--- src/rtl/pow_pkg.sv ---
// Shared types and defaults for the iterative exponentiation unit.
package pow_pkg;

  localparam int DEFAULT_WIDTH = 16;

  typedef enum logic [1:0] {
    ST_IDLE = 2'd0,
    ST_CALC = 2'd1,
    ST_FIN  = 2'd2
  } state_e;

endpackage

--- src/rtl/pow_calc_mul_ovf.sv ---
// Full-width multiply split into the low word and a flag for any nonzero high bits.
module mul_ovf #(
  parameter int WIDTH = 16
) (
  input  logic [WIDTH-1:0] a,
  input  logic [WIDTH-1:0] b,
  output logic [WIDTH-1:0] low,
  output logic             ovf
);

  logic [2*WIDTH-1:0] w_prod;

  assign w_prod = {{WIDTH{1'b0}}, a} * {{WIDTH{1'b0}}, b};
  assign low    = w_prod[WIDTH-1:0];
  assign ovf    = |w_prod[2*WIDTH-1:WIDTH];

endmodule

--- src/rtl/pow_calc.sv ---
// LSB-first square-and-multiply exponentiation, one exponent bit per cycle.
// Handshake: start is only sampled in IDLE; done pulses for one cycle in FIN with result/overflow valid.
module pow_calc
  import pow_pkg::*;
#(
  parameter int WIDTH = DEFAULT_WIDTH
) (
  input  logic             clk,
  input  logic             rst,
  input  logic             start,
  input  logic [WIDTH-1:0] base,
  input  logic [WIDTH-1:0] exponent,
  output logic [WIDTH-1:0] result,
  output logic             overflow,
  output logic             busy,
  output logic             done,
  output logic [1:0]       o_state
);

  state_e           r_state;
  logic [WIDTH-1:0] r_acc;
  logic [WIDTH-1:0] r_b;
  logic [WIDTH-1:0] r_e;
  logic             r_bovf;
  logic             r_ovf;

  logic [WIDTH-1:0] w_acc_low;
  logic             w_acc_ovf;
  logic [WIDTH-1:0] w_sq_low;
  logic             w_sq_ovf;
  logic [WIDTH-1:0] w_e_next;

  mul_ovf #(.WIDTH(WIDTH)) u_mul_acc (
    .a   (r_acc),
    .b   (r_b),
    .low (w_acc_low),
    .ovf (w_acc_ovf)
  );

  mul_ovf #(.WIDTH(WIDTH)) u_mul_sq (
    .a   (r_b),
    .b   (r_b),
    .low (w_sq_low),
    .ovf (w_sq_ovf)
  );

  assign w_e_next = r_e >> 1;

  always_ff @(posedge clk or posedge rst) begin
    if (rst) begin
      r_state <= ST_IDLE;
      r_acc   <= '0;
      r_b     <= '0;
      r_e     <= '0;
      r_bovf  <= 1'b0;
      r_ovf   <= 1'b0;
    end else begin
      case (r_state)
        ST_IDLE: begin
          if (start) begin
            r_acc   <= WIDTH'(1);
            r_b     <= base;
            r_e     <= exponent;
            r_bovf  <= 1'b0;
            r_ovf   <= 1'b0;
            r_state <= (exponent == '0) ? ST_FIN : ST_CALC;
          end
        end
        ST_CALC: begin
          // A pending base overflow only matters once that power is multiplied in.
          if (r_e[0]) begin
            r_acc <= w_acc_low;
            r_ovf <= r_ovf | w_acc_ovf | r_bovf;
          end
          if (w_e_next != '0) begin
            r_b    <= w_sq_low;
            r_bovf <= r_bovf | w_sq_ovf;
          end
          r_e <= w_e_next;
          if (w_e_next == '0) begin
            r_state <= ST_FIN;
          end
        end
        ST_FIN:  r_state <= ST_IDLE;
        default: r_state <= ST_IDLE;
      endcase
    end
  end

  assign result   = r_acc;
  assign overflow = r_ovf;
  assign busy     = (r_state == ST_CALC) || (r_state == ST_FIN);
  assign done     = (r_state == ST_FIN);
  assign o_state  = r_state;

endmodule

--- config.mk ---
export PLATFORM = ihp-sg13g2
export DESIGN_NAME = pow_calc
export DESIGN_NICKNAME = d
export VERILOG_FILES = /design/src/rtl/pow_pkg.sv /design/src/rtl/pow_calc_mul_ovf.sv /design/src/rtl/pow_calc.sv
export SDC_FILE = /design/constraint.sdc
export NUM_CORES = 1
export LEC_CHECK = 0
export BUFFER_PORTS_ARGS = -buffer_cell sg13g2_buf_2
export CAP_MARGIN = 20
export CORE_MARGIN = 18
export CORE_UTILIZATION = 30
export DETAILED_ROUTE_END_ITERATION = 7
export PLACE_DENSITY = 0.45
export SYNTH_ARGS = -nofsm -noshare
export SYNTH_HDL_FRONTEND = slang
export SYNTH_HIERARCHICAL = 1
export SYNTH_SLANG_ARGS = --single-unit
--- constraint.sdc ---
create_clock -name clk -period 5.1 [get_ports clk]
set_clock_uncertainty 0.2 [all_clocks]
set_input_delay 0.765 -clock clk [delete_from_list [all_inputs] [get_ports clk]]
set_output_delay 0.765 -clock clk [all_outputs]
set_load 0.02 [all_outputs]
Yosys cells after proc, flatten, opt, wreduce, memory -nomap -nowiden
Index checks and enable logic that the tools add are counted.

Multiply operators: 2. Equal/unequal tests: 6. Mux-type cells: 17. Bitwise gates (word level): 3. Reduce and logical (&&, ||, !) cells: 12.

Operators with widths (count): $pmux 16 s2 (3); $mux 16 (5); $mul 16x16->32 (2); $logic_not 16->1 (2); $reduce_or 16->1 (2); $reduce_bool 16->1 (1); $ne 2x2->1 const B (4); $mux 2 (3); $reduce_and 3->1 (2); $pmux 1 s2 (2); $pmux 2 s2 (1); $reduce_and 2->1 (2); $mux 1 (3); $or 1x1->1 (3); $eq 2x1->1 const B (1); $eq 2x2->1 const B (1); $logic_not 2->1 (1); $reduce_bool 2->1 (1); $logic_or 1x1->1 (1).

Register bits after elaboration: 52. Bits of input ports: 35. Output and inout bits: 21. Logic and storage cells: 46.

Logic depth before layout (Yosys ltp)
Gate-level depths: netlist of run 1.

Depth in word-level cells: 6. Gate-level depth with buffers: 40.

Cells and area by module
The synthesis of run 1 kept the hierarchy.

Modules (own cells, without submodules): mul_ovf (times used 2, cells an instance 2266, area an instance 23125.8 sq um, seq. area each 0.0 sq um); pow_calc (times used 1, cells an instance 280, area an instance 4582.5 sq um, seq. area each 2547.4 sq um).

Worst setup path after synthesis of run 1
OpenSTA, ideal clock, no wires.

Path type: register to register. Start: reg r_acc[1] (netlist: result[1]). End: reg r_ovf (netlist: overflow). Arrival time: 4.226 ns. Data required time: 4.776 ns. Slack: 0.550 ns. Stages on the path, launching flop included: 38. Path buffers: 9. Clock period less this slack: 4.550 ns. Cells stage by stage: dfrbpq_1 buf_8 and2_1 buf_2 and3_1 buf_2 xor2_1 xnor2_1 xor2_1 xnor2_1 xor2_1 xnor2_1 mux2_2 o21ai_1 and2_1 buf_4 nand2_1 a221oi_1 [2 not listed] a21o_2 a22oi_1 buf_4 o21ai_1 buf_2 a22oi_1 o21ai_1 a21o_2 a22oi_1 buf_4 o21ai_1 buf_4 nand3_1 nand4_1 o21ai_1 or2_1 nand3_1 a21oi_1.

Longest elaborated chain between the ends: 6.

RTL lines: start, declared (line pow_calc.sv:21) `logic [WIDTH-1:0] r_acc;`; start signal, assigned (line pow_calc.sv:72) `r_acc <= w_acc_low;`; $mul 16x16->32 (line pow_calc_mul_ovf.sv:13) `assign w_prod = {{WIDTH{1'b0}}, a} * {{WIDTH{1'b0}}, b};`; $reduce_or 16->1 (line pow_calc_mul_ovf.sv:15) `assign ovf = |w_prod[2*WIDTH-1:WIDTH];`; net w_acc_ovf (line pow_calc.sv:28) `logic w_acc_ovf;`; $or 1x1->1 (2 in series) (line pow_calc.sv:73) `r_ovf <= r_ovf | w_acc_ovf | r_bovf;`; $mux 1 (line pow_calc.sv:71) `if (r_e[0]) begin`; $pmux 1 s2 (line pow_calc.sv:58) `case (r_state)`; end signal, assigned (line pow_calc.sv:73); end, declared (line pow_calc.sv:25) `logic r_ovf;`.

The timed path passes the listed nets, and every way through them passes these cells. The select of a mux whose other input is x is not followed. A chain may end at the register's enable or synchronous reset.

Worst setup path after layout of run 1
Start: reg r_b[8]. End: reg r_ovf (netlist: overflow).

Longest elaborated chain between the ends: 6.

RTL lines: start, declared (line pow_calc.sv:22) `logic [WIDTH-1:0] r_b;`; start signal, assigned (line pow_calc.sv:62) `r_b <= base;`; start signal, assigned (line pow_calc.sv:76) `r_b <= w_sq_low;`; $mul 16x16->32 (line pow_calc_mul_ovf.sv:13); $reduce_or 16->1 (line pow_calc_mul_ovf.sv:15); net w_acc_ovf (line pow_calc.sv:28); $or 1x1->1 (2 in series) (line pow_calc.sv:73); $mux 1 (line pow_calc.sv:71); $pmux 1 s2 (line pow_calc.sv:58).

The timed path passes the listed nets, and every way through them passes these cells. The select of a mux whose other input is x is not followed.

==> summary.txt, run 1 <==
Status: completed
CP max FO: 8
Fmax: 204 MHz
FP Rows: 108
R2R cell count: 39
CP arrival: 4.76 ns
Chip width: 448 um
Worst-Skew Late Latency: 0.19 ns
Final core utilization: 0.318
CTS H-tree lvls: 3
Syn Area/Cell: 10.6 sq um
Total GRT Usage: 0.0727
Worst-path clk slew: 0.03 ns
Tap Count: 0
Initial Util: 0.303
Cell repeated most along the worst path: buf_1
Drt wl/cell: 22.9 um
Clk sinks: 52
# port buffers: 55
Area added between synthesis and finish: 5.03%
PD cells: 98.6 nW/um^2
GR Layer Usage Metal4: 0.000145
First-pass DRT Iterations: 5
Number of diodes: 0
Die area: 200000 sq um
Least-Margin Pin Slew: 0.646 ns
Top_reg_cell synth: dfrbpq_1
Total number of yosys warnings: 5
CTS root buf: buf_16
Syn Nets: 4847
Vias in the first global route: 30.1k
Pwr Total: 5.27 mW
CTS Buffer Depth: 2
Initial antenna violation count: 0
Core area: 168000 sq um
Worst path max stage delay: 0.21 ns
Drt total wl: 118000 um
Slew headroom: 0.742
CP Launch Type: flop
Post-Syn Area: 50800 sq um
Pleak: 7280 nW
CTS tree: done
Post-synth cell types: 40
Max-fanout violation count: 0
Routed Antenna Nets: 0
IO Pins: 56
CTS Buf Count: 9
CP max stage cell: xor2_1
Gr busiest metal: Metal2
Reg2Reg Setup Slack: 0.20 ns
Synthesized flop and latch total: 52
Maximum number of pins on one net before global-route repair: 9
GR Layer Usage Metal3: 0.124
Smallest setup slack after layout: 0.196 ns
Detailed Place HPWL: 99100 um
First-pass GRT wire length: 182000 um
Final hold vios: 0
Cts-stage hold buffer count: 0
Layout cell share with drive strength beyond 1: 0.0800
Slew Limit Fails: 0
Data required, critical path: 4.96 ns
Gr ovfl total: 0
Unrepaired setup endpoints after global routing: yes
Most common cell after layout, fill and taps aside: nand2_1
Setup violators final: 0
Synth Instances: 4812
Gpl congestion: 0.460
Kind of end point of the critical path: flop
Worst hold start: r_e[11]$_DFFE_PP0P_
Most frequent cells in the layout: 765 x nand2_1, 624 x xnor2_1, 566 x buf_1, 468 x o21ai_1, 340 x nor2_1
RR Startpoint: r_b[8]$_DFFE_PP0P_
Post-Place Worst Slack: -0.0891 ns
Min Clock Period, post-route: 4.90 ns
Metal2 usage: 0.171
Final worst path period share: 0.962
DR iter-0 viols: 1458
Hold Path Cell Cnt: 2
Setup TNS: 0 ns
DRC violations left: 0
Filler cell count: 11.9k
Max-cap violations: 0
Post-synthesis sequential area ratio: 0.0501
Via density: 6.05
HP Class: reg -> reg
Final net count: 5206
Critical path class: reg -> reg
Total number of vias: 31.3k
Worst VDD drop: 5700 uV
Critical path origin: r_b[8]$_DFFE_PP0P_
Die height: 448 um
-- worst max-delay path: cells and delay by family, from the launching register on --
| kind | cells | cell delay, ns |
|---|---|---|
| buffers and inverters | 16 | 1.49 |
| and+or+nand+nor | 12 | 1.41 |
| xor gates and xnor gates | 5 | 0.83 |
| AOI/OAI and AO/OA | 4 | 0.39 |
| muxes | 2 | 0.27 |
| DFF | 1 | 0.20 |
-- routing by layer --
layer	wire [um]	up-vias
Metal1	-	16700
Metal5	0	-
Metal2	62400	14200
Metal4	2040	0
Metal3	53900	394
-- power breakdown --
part	switching [mW]	internal [mW]
Clock	0.160	0.259
Sequential	0.121	0.744
Combinational	2.37	1.60
-- kinds of logic after synthesis --
kind of cell / synth area share
AOI/OAI and AO/OA: 0.219
and+or+nand+nor: 0.360
DFF: 0.0501
xor gates and xnor gates: 0.232
buffers and inverters: 0.122
muxes: 0.0168
-- final timing paths --
kind / endpoint
min in group asynchronous: result[15]$_DFFE_PP0P_
worst min register to register: r_e[11]$_DFFE_PP0P_
max in group asynchronous: r_e[7]$_DFFE_PP0P_
worst min-delay path: r_e[11]$_DFFE_PP0P_
worst max register to register: overflow$_DFFE_PP0P_
worst max-delay path: overflow$_DFFE_PP0P_
-- registers in the layout, indices dropped and copies added (netlist names) --
name,flops
o_state,2
result,16
r_e,16
overflow,1
r_bovf,1
r_b,16
-- cells in the mapped netlist (55+ instances only) --
| cell | n | area (sq um) |
|---|---|---|
| or2_1 | 155 | 1410 |
| nor2b_1 | 78 | 708 |
| nand4_1 | 114 | 1240 |
| and2_1 | 199 | 1810 |
| nand3_1 | 132 | 1200 |
| nand2_1 | 781 | 5670 |
| a22oi_1 | 143 | 1550 |
| buf_1 | 280 | 2030 |
| nor2_1 | 347 | 2520 |
| o21ai_1 | 468 | 4250 |
| inv_1 | 156 | 849 |
| a21o_1 | 125 | 1590 |
| buf_4 | 55 | 798 |
| a21oi_1 | 283 | 2570 |
| nor3_1 | 89 | 807 |
| buf_8 | 68 | 1600 |
| nand2b_1 | 76 | 689 |
| xnor2_1 | 624 | 9060 |
| xor2_1 | 190 | 2760 |
| a221oi_1 | 66 | 958 |
| buf_2 | 83 | 753 |
-- final cells by class --
cell class / instances / area (sq um) / share of cell area
Multi-Input combinational cell: 4113 / 42400 / 0.794
Timing Repair Buffer: 837 / 7120 / 0.133
Sequential cell: 52 / 2580 / 0.0483
Inverter: 158 / 864 / 0.0162
Clock buffer: 9 / 408 / 0.00765
Clock inverter: 4 / 21.8 / 0.000408
-- through the flow --
stage               cell area [sq um]  hold WS [ns]  instances
detailed placement              50300        0.0966       4923
finish                          53400         0.100       5173
floorplan                       50800        0.0729       4812
global placement                50300        0.0978       4923
global route                    53400         0.121       5173
CTS                             50900         0.105       4947
-- repair_timing --
item                                    in CTS  in global routing
resized for setup                            2                175
pin swaps                                    6                218
endpoints found under the setup margin       2                  2
setup buffers                               11                226
(Power assumes the default switching activity.)
==> run 2: changes to the inputs <==
ABC_AREA = 1   (was default)
TNS_END_PERCENT = 5   (was default)
==> run 2 against run 1 <==
Net effect:
- clock-buffer cell count unchanged
- non-clock buffer count fell by 566
- core utilization is 1.6 points lower
- final area shrank 23%
- critical path depth rose by 2
- global-route usage is 0.66 points lower
- largest cell class unchanged
==> summary.txt, run 2 <==
Fmax: 218 MHz
Detailed Place HPWL: 74600 um
CTS tree: done
Biggest area consumer among synthesized cells: xnor2_1
CP arrival: 4.44 ns
Layout cell share with drive strength beyond 1: 0.0936
Simple-gate share of the synthesized area: 0.401
Drt total wl: 85100 um
CTS Buffer Depth: 2
Setup violators final: 0
Most frequent cells in the layout: 868 x nand2_1, 491 x inv_1, 440 x xnor2_1, 358 x xor2_1, 321 x nor2_1
Worst-Skew Late Latency: 0.17 ns
Clk sinks: 52
Critical path class: reg -> reg
Chip width: 407 um
Syn Area/Cell: 10.3 sq um
Smallest setup slack after layout: 0.516 ns
FP Rows: 97
Gr ovfl total: 0
Cts-stage hold buffer count: 0
Hold Slack: 0.105 ns
Count leader, synth: nand2_1
Number of diodes: 0
Die area: 165000 sq um
First-pass GRT wire length: 135000 um
Vias in the first global route: 22.8k
Maximum number of pins on one net before global-route repair: 9
Syn Nets: 4056
First-pass DRT Iterations: 5
RR Startpoint: r_b[11]$_DFFE_PP0P_
Initial antenna violation count: 1
Top_reg_cell synth: dfrbpq_1
Via density: 5.42
Die height: 407 um
Post-Place Worst Slack: 0.468 ns
Fraction of synthesized cell area in xor and xnor cells: 0.281
Compound-Gate Fraction of Synth Area: 0.112
CTS H-tree lvls: 3
Final hold vios: 0
DRC violations left: 0
Worst path top cell family by delay: simple AND/OR/NAND/NOR gates
# port buffers: 55
Core area: 136000 sq um
Worst path max stage delay: 0.34 ns
Data required, critical path: 4.96 ns
WP buf/inv: 3
Post-synthesis sequential area ratio: 0.0618
Largest family of logic cells by synthesized area: simple AND/OR/NAND/NOR gates
Least-Margin Pin Slew: 0.343 ns
Synth Instances: 4021
Post-synth top cells: 868 x nand2_1, 487 x inv_1, 440 x xnor2_1
Post-synth cell types: 33
DR iter-0 viols: 604
Total GRT Usage: 0.0661
Reg2Reg Setup Slack: 0.52 ns
HP Class: reg -> reg
Total number of yosys warnings: 5
Kind of end point of the critical path: flop
Min Clock Period, post-route: 4.58 ns
Most common cell after layout, fill and taps aside: nand2_1
Final net count: 4166
Critical path origin: r_b[11]$_DFFE_PP0P_
Gpl congestion: 0.473
Routed Antenna Nets: 0
Cell repeated most along the worst path: nand2_2
Top cell type's share of synthesized area: 0.155
Synthesized flop and latch total: 52
Mux cell area share after synthesis: 0.00704
Area added between synthesis and finish: -0.555%
Top cells by area, synth: xnor2_1 15%, nand2_1 15%, xor2_1 13%, inv_1 6.4%, dfrbpq_1 6.2%
IO Pins: 56
Hold Crit Endpoint: r_e[12]$_DFFE_PP0P_
CP max FO: 8
Slew headroom: 0.863
Setup TNS: 0 ns
Initial Util: 0.304
Post-Syn Area: 41200 sq um
CP max stage cell: dfrbpq_1
Total number of vias: 22.4k
CTS root buf: buf_16
Tap Count: 0
Worst-path clk slew: 0.03 ns
CP Launch Type: flop
Max-fanout violation count: 0
Slew Limit Fails: 0
CTS Buf Count: 9
R2R cell count: 41
Worst hold start: r_e[12]$_DFFE_PP0P_
Max-cap violations: 0
Drt wl/cell: 20.6 um
Status: completed
Reg-to-Reg End: r_bovf$_DFFE_PP0P_
Hold Path Cell Cnt: 2
Final worst path period share: 0.899
[run 2: cells by family (layout without fill, tap and decap cells)]
kind of cell	after synthesis	count (layout)
simple gates	2001	2001
xor+xnor	798	798
buf+inv	677	789
compound gates	477	477
flops	52	52
mux	16	16
[run 2: stage by stage]
| step | std cells | area [sq um] | utilization |
|---|---|---|---|
| floorplan | 4021 | 41200 | - |
| global placement | 4117 | 40500 | 0.299 |
| detailed placement | 4117 | 40500 | 0.299 |
| CTS | 4130 | 40900 | 0.302 |
| global route | 4133 | 41000 | 0.302 |
| finish | 4133 | 41000 | 0.302 |
[run 2: per-layer routing]
layer	wire length (um)	part of all wire	global-route usage
Metal2	42500	0.50	0.143
Metal3	41900	0.49	0.123
Metal4	627	0.0074	0
Metal5	0	0	0
[run 2: how the worst max path moves through the flow]
stage	cells past startpoint	slack, ns	to
global placement	36	0.49	r_bovf$_DFFE_PP0P_
floorplan	39	1.31	r_bovf$_DFFE_PP0P_
detailed placement	48	0.47	overflow$_DFFE_PP0P_
CTS	48	0.45	overflow$_DFFE_PP0P_
global route	44	-0.02	r_bovf$_DFFE_PP0P_
finish	41	0.52	r_bovf$_DFFE_PP0P_
[run 2: worst reg2reg max path: cells and delay by family, from the launching register on]
| kind | cells | stage delay [ns] |
|---|---|---|
| buf+inv | 3 | 0.54 |
| simple gates | 26 | 1.80 |
| flops | 1 | 0.34 |
| xor+xnor | 9 | 1.35 |
| compound gates | 3 | 0.23 |
[run 2: repair_timing]
action	CTS	global route
resized for setup	0	11
setup buffers	0	3
setup endpoints to repair	0	2
[run 2: area by class of cell]
class                   instances  area, sq um
clock buffers                   9          408
flip-flops and latches         52         2550
repair buffers                271         2190
fillers                      9749        94700
inverters                     505         2790
clock inverters                 4         21.8
multi-input cells            3292        33000
Power of run 2 is left out: the tool's default activity adds up to more than one toggle a clock period on the data nets, which glitch-free logic cannot reach.
==> run 3: changes to the inputs <==
PLACE_DENSITY = 0.48   (was 0.45)
==> run 3 against run 2 <==
Net effect:
- global-route usage down 0.096 points
- critical path depth is 5 lower
- via count decreased by 0.41%
- worst hold slack lost 0.0016 ns
- clock-buffer cell count did not move
- highest routed layer is now Metal5
==> summary.txt, run 3 (synthesis gave the netlist of run 2 again) <==
Critical path class: reg -> reg
Kind of end point of the critical path: flop
Setup violators final: 0
CP max FO: 7
DRC violations left: 0
Slew Limit Fails: 0
Final worst path period share: 0.900
Detailed Place HPWL: 73300 um
Cell repeated most along the worst path: xor2_1
Hold Slack: 0.103 ns
Chip width: 407 um
Worst-path clk slew: 0.03 ns
Least-Margin Pin Slew: 0.349 ns
First-pass GRT wire length: 133000 um
Clk sinks: 52
Min Clock Period, post-route: 4.59 ns
Most common cell after layout, fill and taps aside: nand2_1
Setup TNS: 0 ns
Worst-Skew Late Latency: 0.18 ns
Die area: 165000 sq um
# port buffers: 55
CP arrival: 4.45 ns
Drt total wl: 83800 um
Layout cell share with drive strength beyond 1: 0.0932
Gr ovfl total: 0
Total GRT Usage: 0.0652
Gpl congestion: 0.459
Unrepaired setup endpoints after global routing: yes
Vias in the first global route: 22.7k
Worst path top cell family by delay: XOR/XNOR gates
Data required, critical path: 4.96 ns
Max-fanout violation count: 0
Cts-stage hold buffer count: 0
CTS Buffer Depth: 2
Most frequent cells in the layout: 868 x nand2_1, 491 x inv_1, 440 x xnor2_1, 358 x xor2_1, 321 x nor2_1
Worst path max stage delay: 0.29 ns
CP Launch Type: flop
DR iter-0 viols: 732
Non-Filler Instances: 4121
Placed instance count: 4101
Area added between synthesis and finish: -0.801%
HP Class: reg -> reg
FP Rows: 97
Final hold vios: 0
Tap Count: 0
First-pass DRT Iterations: 4
Max-cap violations: 0
Maximum number of pins on one net before global-route repair: 9
Reg area: 2550 sq um
Status: completed
Slew headroom: 0.861
Total number of vias: 22.3k
CTS H-tree lvls: 3
Core area: 136000 sq um
Die height: 407 um
Filler cell count: 9785
IO Pins: 56
Routed Antenna Nets: 0
CTS root buf: buf_16
Initial antenna violation count: 1
WP buf/inv: 4
Multi-input gate area: 33000 sq um
Via density: 5.42
CP max stage cell: dfrbpq_1
CTS tree: done
Final net count: 4154
CTS Buf Count: 9
Number of diodes: 0
Fmax: 218 MHz
Initial Util: 0.304
Drt wl/cell: 20.3 um
==> run 3: cell count changes in the layout (fill, tap and decap cells not counted), sizes merged <==
cell and change:
buf -12
==> run 3: repair_timing <==
action | 4_1_cts | 5_1_grt
setup buffers | 0 | 7
setup endpoints to repair | 0 | 2
gates resized for setup | 0 | 12
==> run 3: worst reg2reg max path, delay by kind of cell (launching register included) <==
kind / cells / stage delay, ns
xor gates and xnor gates: 11 / 1.76
buffers and inverters: 4 / 0.70
DFF: 1 / 0.29
AOI/OAI and AO/OA: 2 / 0.15
and+or+nand+nor: 19 / 1.37
==> run 3: layout make-up <==
cell class                      count  area share
Sequential cell                    52      0.0625
Timing Repair Buffer              259      0.0510
Clock buffer                        9     0.00998
Clock inverter                      4    0.000533
Inverter                          505      0.0682
Multi-Input combinational cell   3292       0.808
==> run 3: worst paths after layout <==
check,startpoint,to,slack (ns),depth (start not counted)
worst max register to register,r_b[9]$_DFFE_PP0P_,overflow$_DFFE_PP0P_,0.51,36
max in group asynchronous,rst,r_e[7]$_DFFE_PP0P_,3.03,5
worst min register to register,r_e[12]$_DFFE_PP0P_,r_e[12]$_DFFE_PP0P_,0.10,2
min in group asynchronous,rst,result[6]$_DFFE_PP0P_,0.82,2
worst min-delay path,r_e[12]$_DFFE_PP0P_,r_e[12]$_DFFE_PP0P_,0.10,2
worst max-delay path,r_b[9]$_DFFE_PP0P_,overflow$_DFFE_PP0P_,0.51,36
==> run 3: layer usage <==
layer	track usage	wire, um	share of wire	up-vias
Metal1	-	-	-	12500
Metal2	0.143	42300	0.51	9650
Metal3	0.119	40500	0.48	159
Metal4	0.000480	948	0.011	2
Metal5	0	14	0.00017	-
==> run 3: through the flow <==
stage	worst slack [ns]	cell area, sq um	utilization
after floorplan	1.31	41200	-
after global placement	0.376	40400	0.298
after detailed placement	0.422	40400	0.298
after CTS	0.350	40800	0.301
after global routing	-0.0283	40900	0.301
final	0.512	40900	0.301
Power of run 3 is left out for the same reason.
